$ cat src/rtl/ram_dp_clr_if.sv
// Request/response bundle between the RAM agents and ram_dp_clr.
// The master drives write/read requests; the slave returns read data and status.
interface ram_dp_clr_if #(
    parameter int ADDR_W = 4,
    parameter int DATA_W = 8
);
    logic              wr_enb;
    logic [ADDR_W-1:0] wr_addr;
    logic [DATA_W-1:0] wr_data;
    logic              rd_enb;
    logic [ADDR_W-1:0] rd_addr;
    logic [DATA_W-1:0] rd_data;
    logic              rd_valid;
    logic              init_busy;
    logic              wr_drop;
    logic              rd_drop;

    modport master (
        output wr_enb, wr_addr, wr_data, rd_enb, rd_addr,
        input  rd_data, rd_valid, init_busy, wr_drop, rd_drop
    );

    modport slave (
        input  wr_enb, wr_addr, wr_data, rd_enb, rd_addr,
        output rd_data, rd_valid, init_busy, wr_drop, rd_drop
    );
endinterface

$ cat src/rtl/ram_dp_clr.sv
// Simple dual-port RAM with registered, write-first reads and a post-reset
// clear sequence that fills every location with INIT_VAL before accepting traffic.
module ram_dp_clr #(
    parameter int                ADDR_W   = 4,
    parameter int                DATA_W   = 8,
    parameter int                DEPTH    = 16,
    parameter logic [DATA_W-1:0] INIT_VAL = '0
) (
    input logic         clk,
    input logic         rst,
    ram_dp_clr_if.slave bus
);
    typedef enum logic {INIT, RUN} state_t;

    state_t            state;
    logic [ADDR_W-1:0] clr_ptr;
    logic [DATA_W-1:0] mem [DEPTH];

    // No reset on the array. While rst is held, state/clr_ptr sit at INIT/0,
    // so the extra writes of INIT_VAL to location 0 are harmless.
    always_ff @(posedge clk) begin
        if (state == INIT) begin
            mem[clr_ptr] <= INIT_VAL;
        end else if (bus.wr_enb) begin
            mem[bus.wr_addr] <= bus.wr_data;
        end
    end

    always_ff @(posedge clk or posedge rst) begin
        if (rst) begin
            state         <= INIT;
            clr_ptr       <= '0;
            bus.init_busy <= 1'b1;
            bus.wr_drop   <= 1'b0;
            bus.rd_drop   <= 1'b0;
            bus.rd_valid  <= 1'b0;
            bus.rd_data   <= '0;
        end else begin
            case (state)
                INIT: begin
                    clr_ptr      <= clr_ptr + ADDR_W'(1);
                    bus.wr_drop  <= bus.wr_enb;
                    bus.rd_drop  <= bus.rd_enb;
                    bus.rd_valid <= 1'b0;
                    if (clr_ptr == ADDR_W'(DEPTH - 1)) begin
                        state         <= RUN;
                        bus.init_busy <= 1'b0;
                    end
                end
                RUN: begin
                    bus.wr_drop  <= 1'b0;
                    bus.rd_drop  <= 1'b0;
                    bus.rd_valid <= bus.rd_enb;
                    // Write-first: a same-address write bypasses the array.
                    if (bus.rd_enb) begin
                        if (bus.wr_enb && (bus.wr_addr == bus.rd_addr)) begin
                            bus.rd_data <= bus.wr_data;
                        end else begin
                            bus.rd_data <= mem[bus.rd_addr];
                        end
                    end
                end
                default: state <= INIT;
            endcase
        end
    end
endmodule

$ cat src/flat_wrapper.sv
// flat-port wrapper written by rule: the top's interface ports become plain ports
module ram_dp_clr_flat 
#(
    parameter int                ADDR_W   = 4,
    parameter int                DATA_W   = 8,
    parameter int                DEPTH    = 16,
    parameter logic [DATA_W-1:0] INIT_VAL = '0
)
  (clk, rst, bus_wr_enb, bus_wr_addr, bus_wr_data, bus_rd_enb, bus_rd_addr, bus_rd_data, bus_rd_valid, bus_init_busy, bus_wr_drop, bus_rd_drop);
  ram_dp_clr_if #(.ADDR_W(ADDR_W), .DATA_W(DATA_W)) bus_i ();
  input logic clk;
  input logic rst;
  input wire logic [$bits(bus_i.wr_enb)-1:0] bus_wr_enb;
  input wire logic [$bits(bus_i.wr_addr)-1:0] bus_wr_addr;
  input wire logic [$bits(bus_i.wr_data)-1:0] bus_wr_data;
  input wire logic [$bits(bus_i.rd_enb)-1:0] bus_rd_enb;
  input wire logic [$bits(bus_i.rd_addr)-1:0] bus_rd_addr;
  output wire logic [$bits(bus_i.rd_data)-1:0] bus_rd_data;
  output wire logic [$bits(bus_i.rd_valid)-1:0] bus_rd_valid;
  output wire logic [$bits(bus_i.init_busy)-1:0] bus_init_busy;
  output wire logic [$bits(bus_i.wr_drop)-1:0] bus_wr_drop;
  output wire logic [$bits(bus_i.rd_drop)-1:0] bus_rd_drop;
  assign bus_i.wr_enb = bus_wr_enb;
  assign bus_i.wr_addr = bus_wr_addr;
  assign bus_i.wr_data = bus_wr_data;
  assign bus_i.rd_enb = bus_rd_enb;
  assign bus_i.rd_addr = bus_rd_addr;
  assign bus_rd_data = bus_i.rd_data;
  assign bus_rd_valid = bus_i.rd_valid;
  assign bus_init_busy = bus_i.init_busy;
  assign bus_wr_drop = bus_i.wr_drop;
  assign bus_rd_drop = bus_i.rd_drop;
  ram_dp_clr #(.ADDR_W(ADDR_W), .DATA_W(DATA_W), .DEPTH(DEPTH), .INIT_VAL(INIT_VAL)) u_core (.clk(clk), .rst(rst), .bus(bus_i));
endmodule
$ cat config.mk
export PLATFORM = asap7
export DESIGN_NAME = ram_dp_clr_flat
export DESIGN_NICKNAME = d
export VERILOG_FILES = /design/src/rtl/ram_dp_clr_if.sv /design/src/rtl/ram_dp_clr.sv /design/src/flat_wrapper.sv
export SDC_FILE = /design/constraint.sdc
export NUM_CORES = 1
export LEC_CHECK = 0
export BUFFER_PORTS_ARGS = -buffer_cell BUFx3_ASAP7_75t_R
export CAP_MARGIN = 10
export CORE_AREA = 0.8 0.8 17.8 18
export CORNER = WC
export DETAILED_ROUTE_END_ITERATION = 10
export DIE_AREA = 0 0 18.6 18.8
export PLACE_DENSITY = 0.57
export SYNTH_ARGS = -nofsm -noshare
export SYNTH_HDL_FRONTEND = slang
export SYNTH_SLANG_ARGS = --single-unit
$ cat constraint.sdc
# times in ps, capacitances in fF
create_clock -name clk -period 530 [get_ports clk]
set_clock_uncertainty 10 [all_clocks]
set_input_delay 0 -clock clk [delete_from_list [all_inputs] [get_ports clk]]
set_output_delay 0 -clock clk [all_outputs]
set_load 2 [all_outputs]
$ cat asap7_excerpts/config.mk
# Excerpt of asap7/config.mk
# A value set with ?= is a default, which the design's own settings replace.
export DONT_USE_CELLS          = *x1p*_ASAP7* *xp*_ASAP7*
export DONT_USE_CELLS          += SDF* ICG*
export PLACE_DENSITY ?= 0.60
export MIN_ROUTING_LAYER       ?= M2
export MIN_CLK_ROUTING_LAYER   ?= M4
export MAX_ROUTING_LAYER       ?= M7
$ cat asap7_excerpts/tech.lef
# Excerpt of asap7/lef/asap7_tech_1x_201209.lef
LAYER M1
  TYPE ROUTING ;
  DIRECTION VERTICAL ;
  PITCH 0.036 ;
  WIDTH 0.018 ;
END M1
LAYER M2
  TYPE ROUTING ;
  DIRECTION HORIZONTAL ;
  WIDTH 0.018 ;
  PITCH 0.045 0.036 ;
END M2
LAYER M3
  TYPE ROUTING ;
  DIRECTION VERTICAL ;
  PITCH 0.036 ;
  WIDTH 0.018 ;
END M3
LAYER M4
  TYPE ROUTING ;
  DIRECTION HORIZONTAL ;
  PITCH 0.048 ;
  WIDTH 0.024 ;
END M4
LAYER M5
  TYPE ROUTING ;
  DIRECTION VERTICAL ;
  PITCH 0.048 ;
  WIDTH 0.024 ;
END M5
LAYER M6
  TYPE ROUTING ;
  DIRECTION HORIZONTAL ;
  PITCH 0.064 ;
  WIDTH 0.032 ;
END M6
LAYER M7
  TYPE ROUTING ;
  DIRECTION VERTICAL ;
  PITCH 0.064 ;
  WIDTH 0.032 ;
  TYPE ROUTING ;
  DIRECTION VERTICAL ;
END M7
# Excerpt of asap7/lef/asap7sc7p5t_28_R_1x_220121a.lef
SITE asap7sc7p5t
  CLASS CORE ;
  SIZE 0.054 BY 0.270 ;
END asap7sc7p5t
$ cat asap7_excerpts/setRC.tcl
# Excerpt of asap7/setRC.tcl
# kohm/um and fF/um, for estimates until the routed wires are extracted.
set_layer_rc -layer M2 -resistance 4.62311E-02 -capacitance 1.84542E-01
set_layer_rc -layer M3 -resistance 3.63251E-02 -capacitance 1.53955E-01
set_layer_rc -layer M4 -resistance 2.03083E-02 -capacitance 1.89434E-01
set_layer_rc -layer M5 -resistance 1.93005E-02 -capacitance 1.71593E-01
set_layer_rc -layer M6 -resistance 1.18619E-02 -capacitance 1.76146E-01
set_layer_rc -layer M7 -resistance 1.25311E-02 -capacitance 1.47030E-01
set_wire_rc -signal -resistance 3.23151E-02 -capacitance 1.73323E-01
set_wire_rc -clock -resistance 5.13971E-02 -capacitance 1.44549E-01
$ cat asap7_excerpts/cells.lib
/* Excerpt of the cell library that the flow read, with its values unchanged. It holds, for a
   selection of cell families, the type with the most instances after synthesis. It also covers part
   of the worst setup path after layout. Delay tables are given for some arcs of that path. Of an
   arc's conditions, only those that set its delay on the path are kept. Units and nominal
   conditions, the same in each file, are given once. Everything else is left out. */
/* asap7/lib/NLDM/asap7sc7p5t_AO_RVT_SS_nldm_211120.lib.gz */
library (asap7sc7p5t_AO_RVT_SS_nldm_211120) {
  delay_model : table_lookup;
  capacitive_load_unit (1,ff);
  leakage_power_unit : "1pW";
  time_unit : "1ps";
  voltage_unit : "1V";
  nom_temperature : 100;
  nom_voltage : 0.63;
  operating_conditions (PVT_0P63V_100C) {
    process : 1;
    temperature : 100;
    voltage : 0.63;
  }
  lu_table_template (delay_template_7x7_x1) {
    variable_1 : input_net_transition;
    variable_2 : total_output_net_capacitance;
  }
  cell (AOI221x1_ASAP7_75t_R) {
    area : 0.20412;
    pin (Y) {
      direction : output;
      function : "(!A1 * !B1 * !C) + (!A1 * !B2 * !C) + (!A2 * !B1 * !C) + (!A2 * !B2 * !C)";
      timing () {
        related_pin : "B2";
        timing_sense : negative_unate;
        timing_type : combinational;
        when : "(A1 * !A2 * B1 * !C)";
        cell_rise (delay_template_7x7_x1) {
          index_1 ("5, 10, 20, 40, 80, 160, 320");
          index_2 ("0.72, 1.44, 2.88, 5.76, 11.52, 23.04, 46.08");
          values ( \
            "19.8131, 26.6843, 40.3533, 67.6215, 122.104, 231.032, 448.893", \
            "21.1696, 28.0516, 41.7298, 68.997, 123.482, 232.414, 450.276", \
            "23.5953, 30.5028, 44.1966, 71.4852, 125.926, 234.843, 452.708", \
            "27.7901, 35.1495, 48.9165, 76.1491, 130.557, 239.648, 457.473", \
            "33.4045, 42.3284, 57.9011, 85.5686, 140.203, 249.009, 466.919", \
            "40.1417, 51.5421, 70.4883, 103.305, 159.411, 267.899, 485.392", \
            "47.2801, 61.8121, 86.9466, 127.354, 193.436, 306.743, 524.036" \
          );
        }
      }
    }
    pin (A1) {
      direction : input;
      capacitance : 0.820883;
      rise_capacitance : 0.808829;
      fall_capacitance : 0.820883;
    }
    pin (A2) {
      direction : input;
      capacitance : 0.775728;
      rise_capacitance : 0.771825;
      fall_capacitance : 0.775728;
    }
    pin (B1) {
      direction : input;
      capacitance : 0.822134;
      rise_capacitance : 0.813827;
      fall_capacitance : 0.822134;
    }
    pin (B2) {
      direction : input;
      capacitance : 0.782233;
      rise_capacitance : 0.77932;
      fall_capacitance : 0.782233;
    }
    pin (C) {
      direction : input;
      capacitance : 0.816621;
      rise_capacitance : 0.816621;
      fall_capacitance : 0.814927;
    }
  }
}
/* asap7/lib/NLDM/asap7sc7p5t_INVBUF_RVT_SS_nldm_220122.lib.gz */
library (asap7sc7p5t_INVBUF_RVT_SS_nldm_211120) {
  lu_table_template (delay_template_7x7_x1) {
    variable_1 : input_net_transition;
    variable_2 : total_output_net_capacitance;
  }
  cell (BUFx2_ASAP7_75t_R) {
    area : 0.0729;
    pin (Y) {
      direction : output;
      function : "A";
      timing () {
        related_pin : "A";
        timing_sense : positive_unate;
        timing_type : combinational;
        cell_rise (delay_template_7x7_x1) {
          index_1 ("5, 10, 20, 40, 80, 160, 320");
          index_2 ("1.44, 2.88, 5.76, 11.52, 23.04, 46.08, 92.16");
          values ( \
            "24.4071, 29.7048, 39.3654, 58.0474, 95.0163, 168.819, 316.285", \
            "26.3042, 31.6256, 41.1868, 59.9505, 96.839, 170.67, 318.201", \
            "29.897, 35.1704, 44.8399, 63.53, 100.531, 174.337, 321.807", \
            "36.702, 41.9959, 51.6744, 70.2806, 107.291, 181.112, 328.579", \
            "46.8935, 52.3365, 62.1418, 80.8792, 117.768, 191.583, 339.081", \
            "60.9308, 66.7068, 76.5867, 95.437, 132.318, 205.994, 353.48", \
            "79.8397, 86.3696, 96.8407, 115.442, 152.355, 226.391, 373.977" \
          );
        }
      }
    }
    pin (A) {
      direction : input;
      capacitance : 0.5065;
      rise_capacitance : 0.5065;
      fall_capacitance : 0.506375;
    }
  }
  cell (INVx1_ASAP7_75t_R) {
    area : 0.04374;
    leakage_power () {
      value : 707.158;
    }
    pin (Y) {
      direction : output;
      function : "!A";
    }
    pin (A) {
      direction : input;
      capacitance : 0.578766;
      rise_capacitance : 0.578766;
      fall_capacitance : 0.578112;
    }
  }
  cell (INVx2_ASAP7_75t_R) {
    area : 0.05832;
    pin (Y) {
      direction : output;
      function : "!A";
      timing () {
        related_pin : "A";
        timing_sense : negative_unate;
        timing_type : combinational;
        cell_rise (delay_template_7x7_x1) {
          index_1 ("5, 10, 20, 40, 80, 160, 320");
          index_2 ("1.44, 2.88, 5.76, 11.52, 23.04, 46.08, 92.16");
          values ( \
            "9.24584, 13.9292, 23.2217, 41.7422, 78.5059, 152.194, 299.513", \
            "10.9434, 15.7006, 24.985, 43.476, 80.2601, 153.899, 301.223", \
            "14.43, 19.3887, 28.6687, 47.0249, 83.9176, 157.628, 304.745", \
            "19.1038, 26.0429, 36.1645, 54.5015, 91.3986, 164.954, 312.827", \
            "25.2373, 34.8508, 49.1032, 69.9361, 106.631, 179.957, 326.987", \
            "33.0349, 46.119, 65.9546, 95.3076, 137.415, 210.504, 357.275", \
            "42.7588, 60.8245, 88.3944, 128.872, 187.182, 271.311, 419" \
          );
        }
      }
    }
    pin (A) {
      direction : input;
      capacitance : 1.10936;
      rise_capacitance : 1.10936;
      fall_capacitance : 1.10765;
    }
  }
}
/* asap7/lib/NLDM/asap7sc7p5t_OA_RVT_SS_nldm_211120.lib.gz */
library (asap7sc7p5t_OA_RVT_SS_nldm_211120) {
  cell (OA21x2_ASAP7_75t_R) {
    area : 0.10206;
    leakage_power () {
      value : 2495.68;
    }
    pin (Y) {
      direction : output;
      function : "(A1 * B) + (A2 * B)";
    }
    pin (A1) {
      direction : input;
      capacitance : 0.513005;
      rise_capacitance : 0.508331;
      fall_capacitance : 0.513005;
    }
    pin (A2) {
      direction : input;
      capacitance : 0.542924;
      rise_capacitance : 0.542924;
      fall_capacitance : 0.542145;
    }
    pin (B) {
      direction : input;
      capacitance : 0.531608;
      rise_capacitance : 0.531608;
      fall_capacitance : 0.525547;
    }
  }
}
/* asap7/lib/NLDM/asap7sc7p5t_SEQ_RVT_SS_nldm_220123.lib */
library (asap7sc7p5t_SEQ_RVT_SS_nldm_220123) {
  cell (DFFHQNx1_ASAP7_75t_R) {
    area : 0.2916;
    leakage_power () {
      value : 3148.24;
    }
    pin (QN) {
      direction : output;
      function : "IQN";
    }
    pin (CLK) {
      direction : input;
      capacitance : 0.446638;
      rise_capacitance : 0.446567;
      fall_capacitance : 0.446638;
    }
    pin (D) {
      direction : input;
      capacitance : 0.524726;
      rise_capacitance : 0.524726;
      fall_capacitance : 0.518657;
    }
    ff (IQN,IQNN) {
      clocked_on : "CLK";
      next_state : "!D";
    }
  }
}
/* asap7/lib/NLDM/asap7sc7p5t_SIMPLE_RVT_SS_nldm_211120.lib.gz */
library (asap7sc7p5t_SIMPLE_RVT_SS_nldm_211120) {
  cell (NAND2x1_ASAP7_75t_R) {
    area : 0.08748;
    leakage_power () {
      value : 1019.9;
    }
    pin (Y) {
      direction : output;
      function : "(!A) + (!B)";
    }
    pin (A) {
      direction : input;
      capacitance : 0.924899;
      rise_capacitance : 0.924899;
      fall_capacitance : 0.89242;
    }
    pin (B) {
      direction : input;
      capacitance : 0.924444;
      rise_capacitance : 0.924352;
      fall_capacitance : 0.924444;
    }
  }
}
## Use of the excerpt's cells after synthesis

Cells by type:

| cell | count | area of all instances (um2) |
|---|---|---|
| NAND2x1 | 207 | 18.108 |
| OA21x2 | 129 | 13.166 |
| DFFHQNx1 | 128 | 37.325 |
| INVx1 | 89 | 3.893 |
| BUFx2 | 28 | 2.041 |
| AOI221x1 | 6 | 1.225 |
| INVx2 | 1 | 0.058 |
| types not in the excerpt (25) | 243 | 32.163 |
| all cells | 831 | 107.979 |

## Worst setup path after layout, arc by arc

Extracted parasitics: loads include the wires, and delays are computed at the effective capacitance, not at the whole load.

- Path type: register to register
- Launch clock arrival: 122.9 ps

Arcs:

| cell | timing arc | edge in and out | input wire delay (ps) | slew at the input (ps) | fanout | output load (fF) | cell delay (ps) |
|---|---|---|---|---|---|---|---|
| DFFASRHQNx1 | CLK -> QN | rise -> fall | 0.0 | 23.0 | 2 | 2.39 | 105.6 |
| INVx2 | A -> Y | fall -> rise | 0.1 | 55.6 | 8 | 5.78 | 41.0 |
| BUFx2 | A -> Y | rise -> rise | 0.2 | 53.4 | 15 | 11.33 | 72.4 |
| AO211x2 | A1 -> Y | rise -> rise | 0.6 | 90.1 | 2 | 1.90 | 66.7 |
| AO32x1 | A1 -> Y | rise -> rise | 0.1 | 26.3 | 4 | 3.39 | 58.1 |
| NOR3x1 | C -> Y | rise -> fall | 0.4 | 58.6 | 6 | 5.36 | 59.0 |
| AOI221x1 | B2 -> Y | fall -> rise | 0.8 | 74.5 | 1 | 0.79 | 33.4 |

- Data arrival time: 561.4 ps
- Required time: 604.9 ps
- Path slack: 43.5 ps

==> impl_summary.log <==
[metrics] status: completed
[metrics] critical-path cell with the highest stage delay: DFFASRHQNx1_ASAP7_75t_R
[metrics] insertion delay of the later-clocked pin in the worst-skew pair: 124 ps
[metrics] portion of the post-synthesis area used by sequential elements: 0.405
[metrics] floorplan die area: 350 sq um
[metrics] async set-reset flop share out of synthesis: 0.117
[metrics] primary flip-flop cell chosen by synthesis mapping: DFFHQNx1_ASAP7_75t_R
[metrics] final count of pins violating max slew: 0
[metrics] startpoint of the worst register-to-register path: u_core.state
[metrics] clock period minus final worst setup slack: 487 ps
[metrics] vias in the first global route: 6451
[metrics] M2 routed wirelength after detailed routing: 1010 um
[metrics] nets@finish: 913
[metrics] core footprint: 288 sq um
[metrics] vias: 7335
[metrics] die outline width: 18.6 um
[metrics] Crit Path Class: reg -> reg
[metrics] Antenna Nets Post-Route: 0
[metrics] largest fanout of any net on the critical path: 15
[metrics] chain of cells forming the critical path: INVx2, BUFx2, AO211x2, AO32x1, NOR3x1, AOI221x1
[metrics] share of the synthesized area in the top cell type: 0.346
[metrics] drt drc: 0
[metrics] maximum clock frequency: 2060 MHz
[metrics] nature of the critical path endpoint: flop
[metrics] family with the most delay on the worst path: compound AO/OA/AOI/OAI gates
[metrics] footprint of the multi-input gates: 53.8 sq um
[metrics] Post-Syn Area: 108 sq um
[metrics] maximum buffer depth of the clock tree: 2
[metrics] worst-case headroom to the max-slew limit: 0.342
[metrics] post-CTS setup-driven buffer insertion count: 0
[metrics] area leader, netlist: DFFHQNx1_ASAP7_75t_R
[metrics] worst setup slack after layout: 43.5 ps
[metrics] root cell of the clock tree: BUFx4_ASAP7_75t_R
[metrics] proportion of layout cells with a drive suffix above 1: 0.424
[metrics] biggest cell delay along the critical path: 106 ps
[metrics] number of filler instances in the final layout: 1423
[metrics] count of cell instances traversed by the critical path: 6
[metrics] Hold WC Path Type: in -> reg
[metrics] Syn Area/Cell: 0.130 sq um
[metrics] synthesized netlist cell count: 831
[metrics] row count: 63
[metrics] Post-DP HPWL: 1440 um
[metrics] clock tree from TritonCTS: done
[metrics] unrepaired setup endpoints after global routing: no
[metrics] register area: 43.8 sq um
[metrics] R2R cell count: 6
[metrics] detailed-route vias per instance: 7.12
[metrics] top area cells in the synthesized netlist: DFFHQNx1_ASAP7_75t_R, NAND2x1_ASAP7_75t_R, OA21x2_ASAP7_75t_R
[metrics] P per Cell Area: 6670 nW/um^2
[metrics] max-cap violations: 0
[metrics] Static Leak: 1320 nW
[metrics] Fin. Hold Viols: 0
[metrics] total overflow reported by the global router: 0
[metrics] drt first-iter violations: 160
[metrics] Initial Utilization: 0.374
[metrics] transition time at the pin with the least slew margin: 211 ps
[metrics] setup slack of the worst register-to-register path: 43 ps
[metrics] clock slew at reported path FFs: 23 ps
[metrics] WL M4: 115 um
[metrics] wire length of the first global-routing pass: 3450 um
[metrics] Buf+Inv Stages, Crit Path: 2
[metrics] # clock sinks: 145
[metrics] maximum level of the CTS H-tree: 4
[metrics] data required time of the worst path: 605 ps
[metrics] capture point of the worst path: u_core.bus.rd_data[7]
[metrics] post-placement setup slack: 53.4 ps
[metrics] overall track demand over capacity in global routing: 0.0799
[metrics] endpoint of the most critical register-to-register path: u_core.bus.rd_data[7]
[metrics] length of the first detailed-routing pass in iterations: 4
[metrics] routed length on M3: 1060 um
[metrics] I/O pins: 32
[metrics] Ant. Diodes: 0
[metrics] total detailed-routing wirelength: 2230 um
[metrics] aggregate negative setup slack: 0 ps
[metrics] quantity of I/O buffers inserted on ports: 31
[metrics] worst hold-check slack: 6.24 ps
[metrics] worst-case vdd ir drop: 0.00208 V
[metrics] launching instance or port of the critical path: u_core.state
[metrics] die height: 18.8 um
[metrics] maximum number of pins on one net before global-route repair: 52
[metrics] number of buffers created by CTS: 17
[metrics] average detailed-routed wire length per instance: 2.16 um
[metrics] final cycle utilization of the critical path: 0.918
[metrics] count of distinct cell types in the synthesized netlist: 32
[metrics] number of warnings printed during yosys synthesis: 1
[metrics] sort of element at the start of the critical path: flop
[metrics] area growth from synthesis to layout: 10.9%
[metrics] # setup viols final: 0
[metrics] arrival time at the worst endpoint: 561 ps
[metrics] Synth Register Bits: 145
[metrics] RD Place Congestion: 0.552
## cell usage in the layout, fill, tap and decap left out, types with 2 or more instances in the layout
| cell | netlist | final |
|---|---|---|
| AOI221x1_ASAP7_75t_R | 6 | 6 |
| OR5x1_ASAP7_75t_R | 2 | 2 |
| AO22x1_ASAP7_75t_R | 8 | 8 |
| OA33x2_ASAP7_75t_R | 16 | 16 |
| AND2x2_ASAP7_75t_R | 14 | 14 |
| INVx3_ASAP7_75t_R | 0 | 2 |
| BUFx3_ASAP7_75t_R | 39 | 43 |
| OA21x2_ASAP7_75t_R | 129 | 129 |
| OA211x2_ASAP7_75t_R | 72 | 72 |
| OA31x2_ASAP7_75t_R | 3 | 3 |
| BUFx2_ASAP7_75t_R | 28 | 54 |
| INVx5_ASAP7_75t_R | 0 | 2 |
| XNOR2x2_ASAP7_75t_R | 4 | 4 |
| TIEHIx1_ASAP7_75t_R | 1 | 17 |
| OR4x1_ASAP7_75t_R | 5 | 5 |
| DFFASRHQNx1_ASAP7_75t_R | 17 | 17 |
| AND3x1_ASAP7_75t_R | 8 | 8 |
| BUFx4_ASAP7_75t_R | 0 | 2 |
| BUFx24_ASAP7_75t_R | 0 | 2 |
| BUFx4f_ASAP7_75t_R | 3 | 2 |
| DFFHQNx1_ASAP7_75t_R | 128 | 128 |
| NOR2x1_ASAP7_75t_R | 9 | 9 |
| OR3x1_ASAP7_75t_R | 5 | 5 |
| OR2x2_ASAP7_75t_R | 5 | 5 |
| NOR3x1_ASAP7_75t_R | 3 | 3 |
| NAND2x1_ASAP7_75t_R | 207 | 207 |
| AO21x1_ASAP7_75t_R | 13 | 13 |
| AO211x2_ASAP7_75t_R | 5 | 5 |
| NAND3x1_ASAP7_75t_R | 3 | 3 |
| INVx1_ASAP7_75t_R | 89 | 89 |
| BUFx6f_ASAP7_75t_R | 4 | 5 |
| BUFx10_ASAP7_75t_R | 0 | 17 |
## worst min path at each step
| stage | cells after the start | startpoint | endpoint | slack, ps |
|---|---|---|---|---|
| after floorplan | 1 | bus_rd_enb | u_core.bus.rd_drop | -3 |
| after CTS | 7 | bus_wr_data[3] | u_core.bus.rd_data[3] | 3 |
| after detailed placement | 2 | bus_rd_enb | u_core.bus.rd_drop | 28 |
| final | 7 | bus_wr_data[3] | u_core.bus.rd_data[3] | 6 |
| after global routing | 5 | bus_wr_addr[1] | u_core.mem[8][1] | 7 |
| after global placement | 2 | bus_rd_enb | u_core.bus.rd_drop | 28 |
## worst register-to-register path: stages, from the launching register on
cell and delay, ps:
DFFASRHQNx1_ASAP7_75t_R 106, INVx2_ASAP7_75t_R 41, BUFx2_ASAP7_75t_R 73, AO211x2_ASAP7_75t_R 67
AO32x1_ASAP7_75t_R 58, NOR3x1_ASAP7_75t_R 59, AOI221x1_ASAP7_75t_R 34
## cells in the mapped netlist, types with 2 or more instances
library cell,n
BUFx4f_ASAP7_75t_R,3
AOI221x1_ASAP7_75t_R,6
XNOR2x2_ASAP7_75t_R,4
NOR3x1_ASAP7_75t_R,3
INVx1_ASAP7_75t_R,89
BUFx3_ASAP7_75t_R,39
OA21x2_ASAP7_75t_R,129
NAND2x1_ASAP7_75t_R,207
OA211x2_ASAP7_75t_R,72
OR4x1_ASAP7_75t_R,5
NAND3x1_ASAP7_75t_R,3
AND3x1_ASAP7_75t_R,8
AO22x1_ASAP7_75t_R,8
AND2x2_ASAP7_75t_R,14
AO21x1_ASAP7_75t_R,13
OR5x1_ASAP7_75t_R,2
NOR2x1_ASAP7_75t_R,9
OR3x1_ASAP7_75t_R,5
OA31x2_ASAP7_75t_R,3
DFFASRHQNx1_ASAP7_75t_R,17
OA33x2_ASAP7_75t_R,16
OR2x2_ASAP7_75t_R,5
AO211x2_ASAP7_75t_R,5
BUFx2_ASAP7_75t_R,28
BUFx6f_ASAP7_75t_R,4
DFFHQNx1_ASAP7_75t_R,128
## power breakdown
| group | internal [W] | switching, W |
|---|---|---|
| clock | 0.000155 | 0.000100 |
| sequential | 0.000329 | 0.0000368 |
| combinational | 0.000109 | 0.0000679 |
| total | 0.000592 | 0.000205 |
## area by class of cell
| class | instances | share of cell area |
|---|---|---|
| timing repair buffer | 101 | 0.0701 |
| multi-input combinational | 521 | 0.449 |
| clock buffer | 25 | 0.0411 |
| tie | 17 | 0.00621 |
| clock inverter | 5 | 0.00390 |
| tap | 126 | 0.0307 |
| sequential | 145 | 0.365 |
| inverter | 90 | 0.0330 |
## sequential cells by signal (all words and copies together), names as in the netlist
name / cells
u_core.bus.init_busy: 1
u_core.bus.rd_data: 8
u_core.bus.rd_drop: 1
u_core.bus.rd_valid: 1
u_core.bus.wr_drop: 1
u_core.clr_ptr: 4
u_core.mem: 128
u_core.state: 1
## routing by layer
layer,vias up,share of wire,track usage
M7,-,0,0
M6,0,0,0
M5,0,0.017,0.0195
M4,46,0.052,0.0151
M3,251,0.48,0.155
M2,4152,0.45,0.201
M1,2886,-,-
## logic make-up (layout without fill, tap and decap cells)
family	count (synthesis)	after routing	synth area share
buf+inv	164	221	0.0957
simple gates	261	261	0.217
compound gates	255	255	0.274
xor+xnor	5	5	0.00743
other cells	1	17	0.000405
flops	145	145	0.405
## stage by stage
step	power [W]	instance area [sq um]	std cells	util
2_1_floorplan	0.000527	109	847	-
3_3_place_gp	0.000547	112	966	0.388
3_5_place_dp	0.000547	112	966	0.388
4_1_cts	0.000802	120	1030	0.415
5_1_grt	0.000822	120	1030	0.415
6_report	0.000798	120	1030	0.415
## what timing repair did
action                                 in CTS  in global routing
hold buffers                               34                  0
endpoints found under the hold margin      86                  0
gates resized for setup                     0                  0
(Power assumes the default switching activity.)
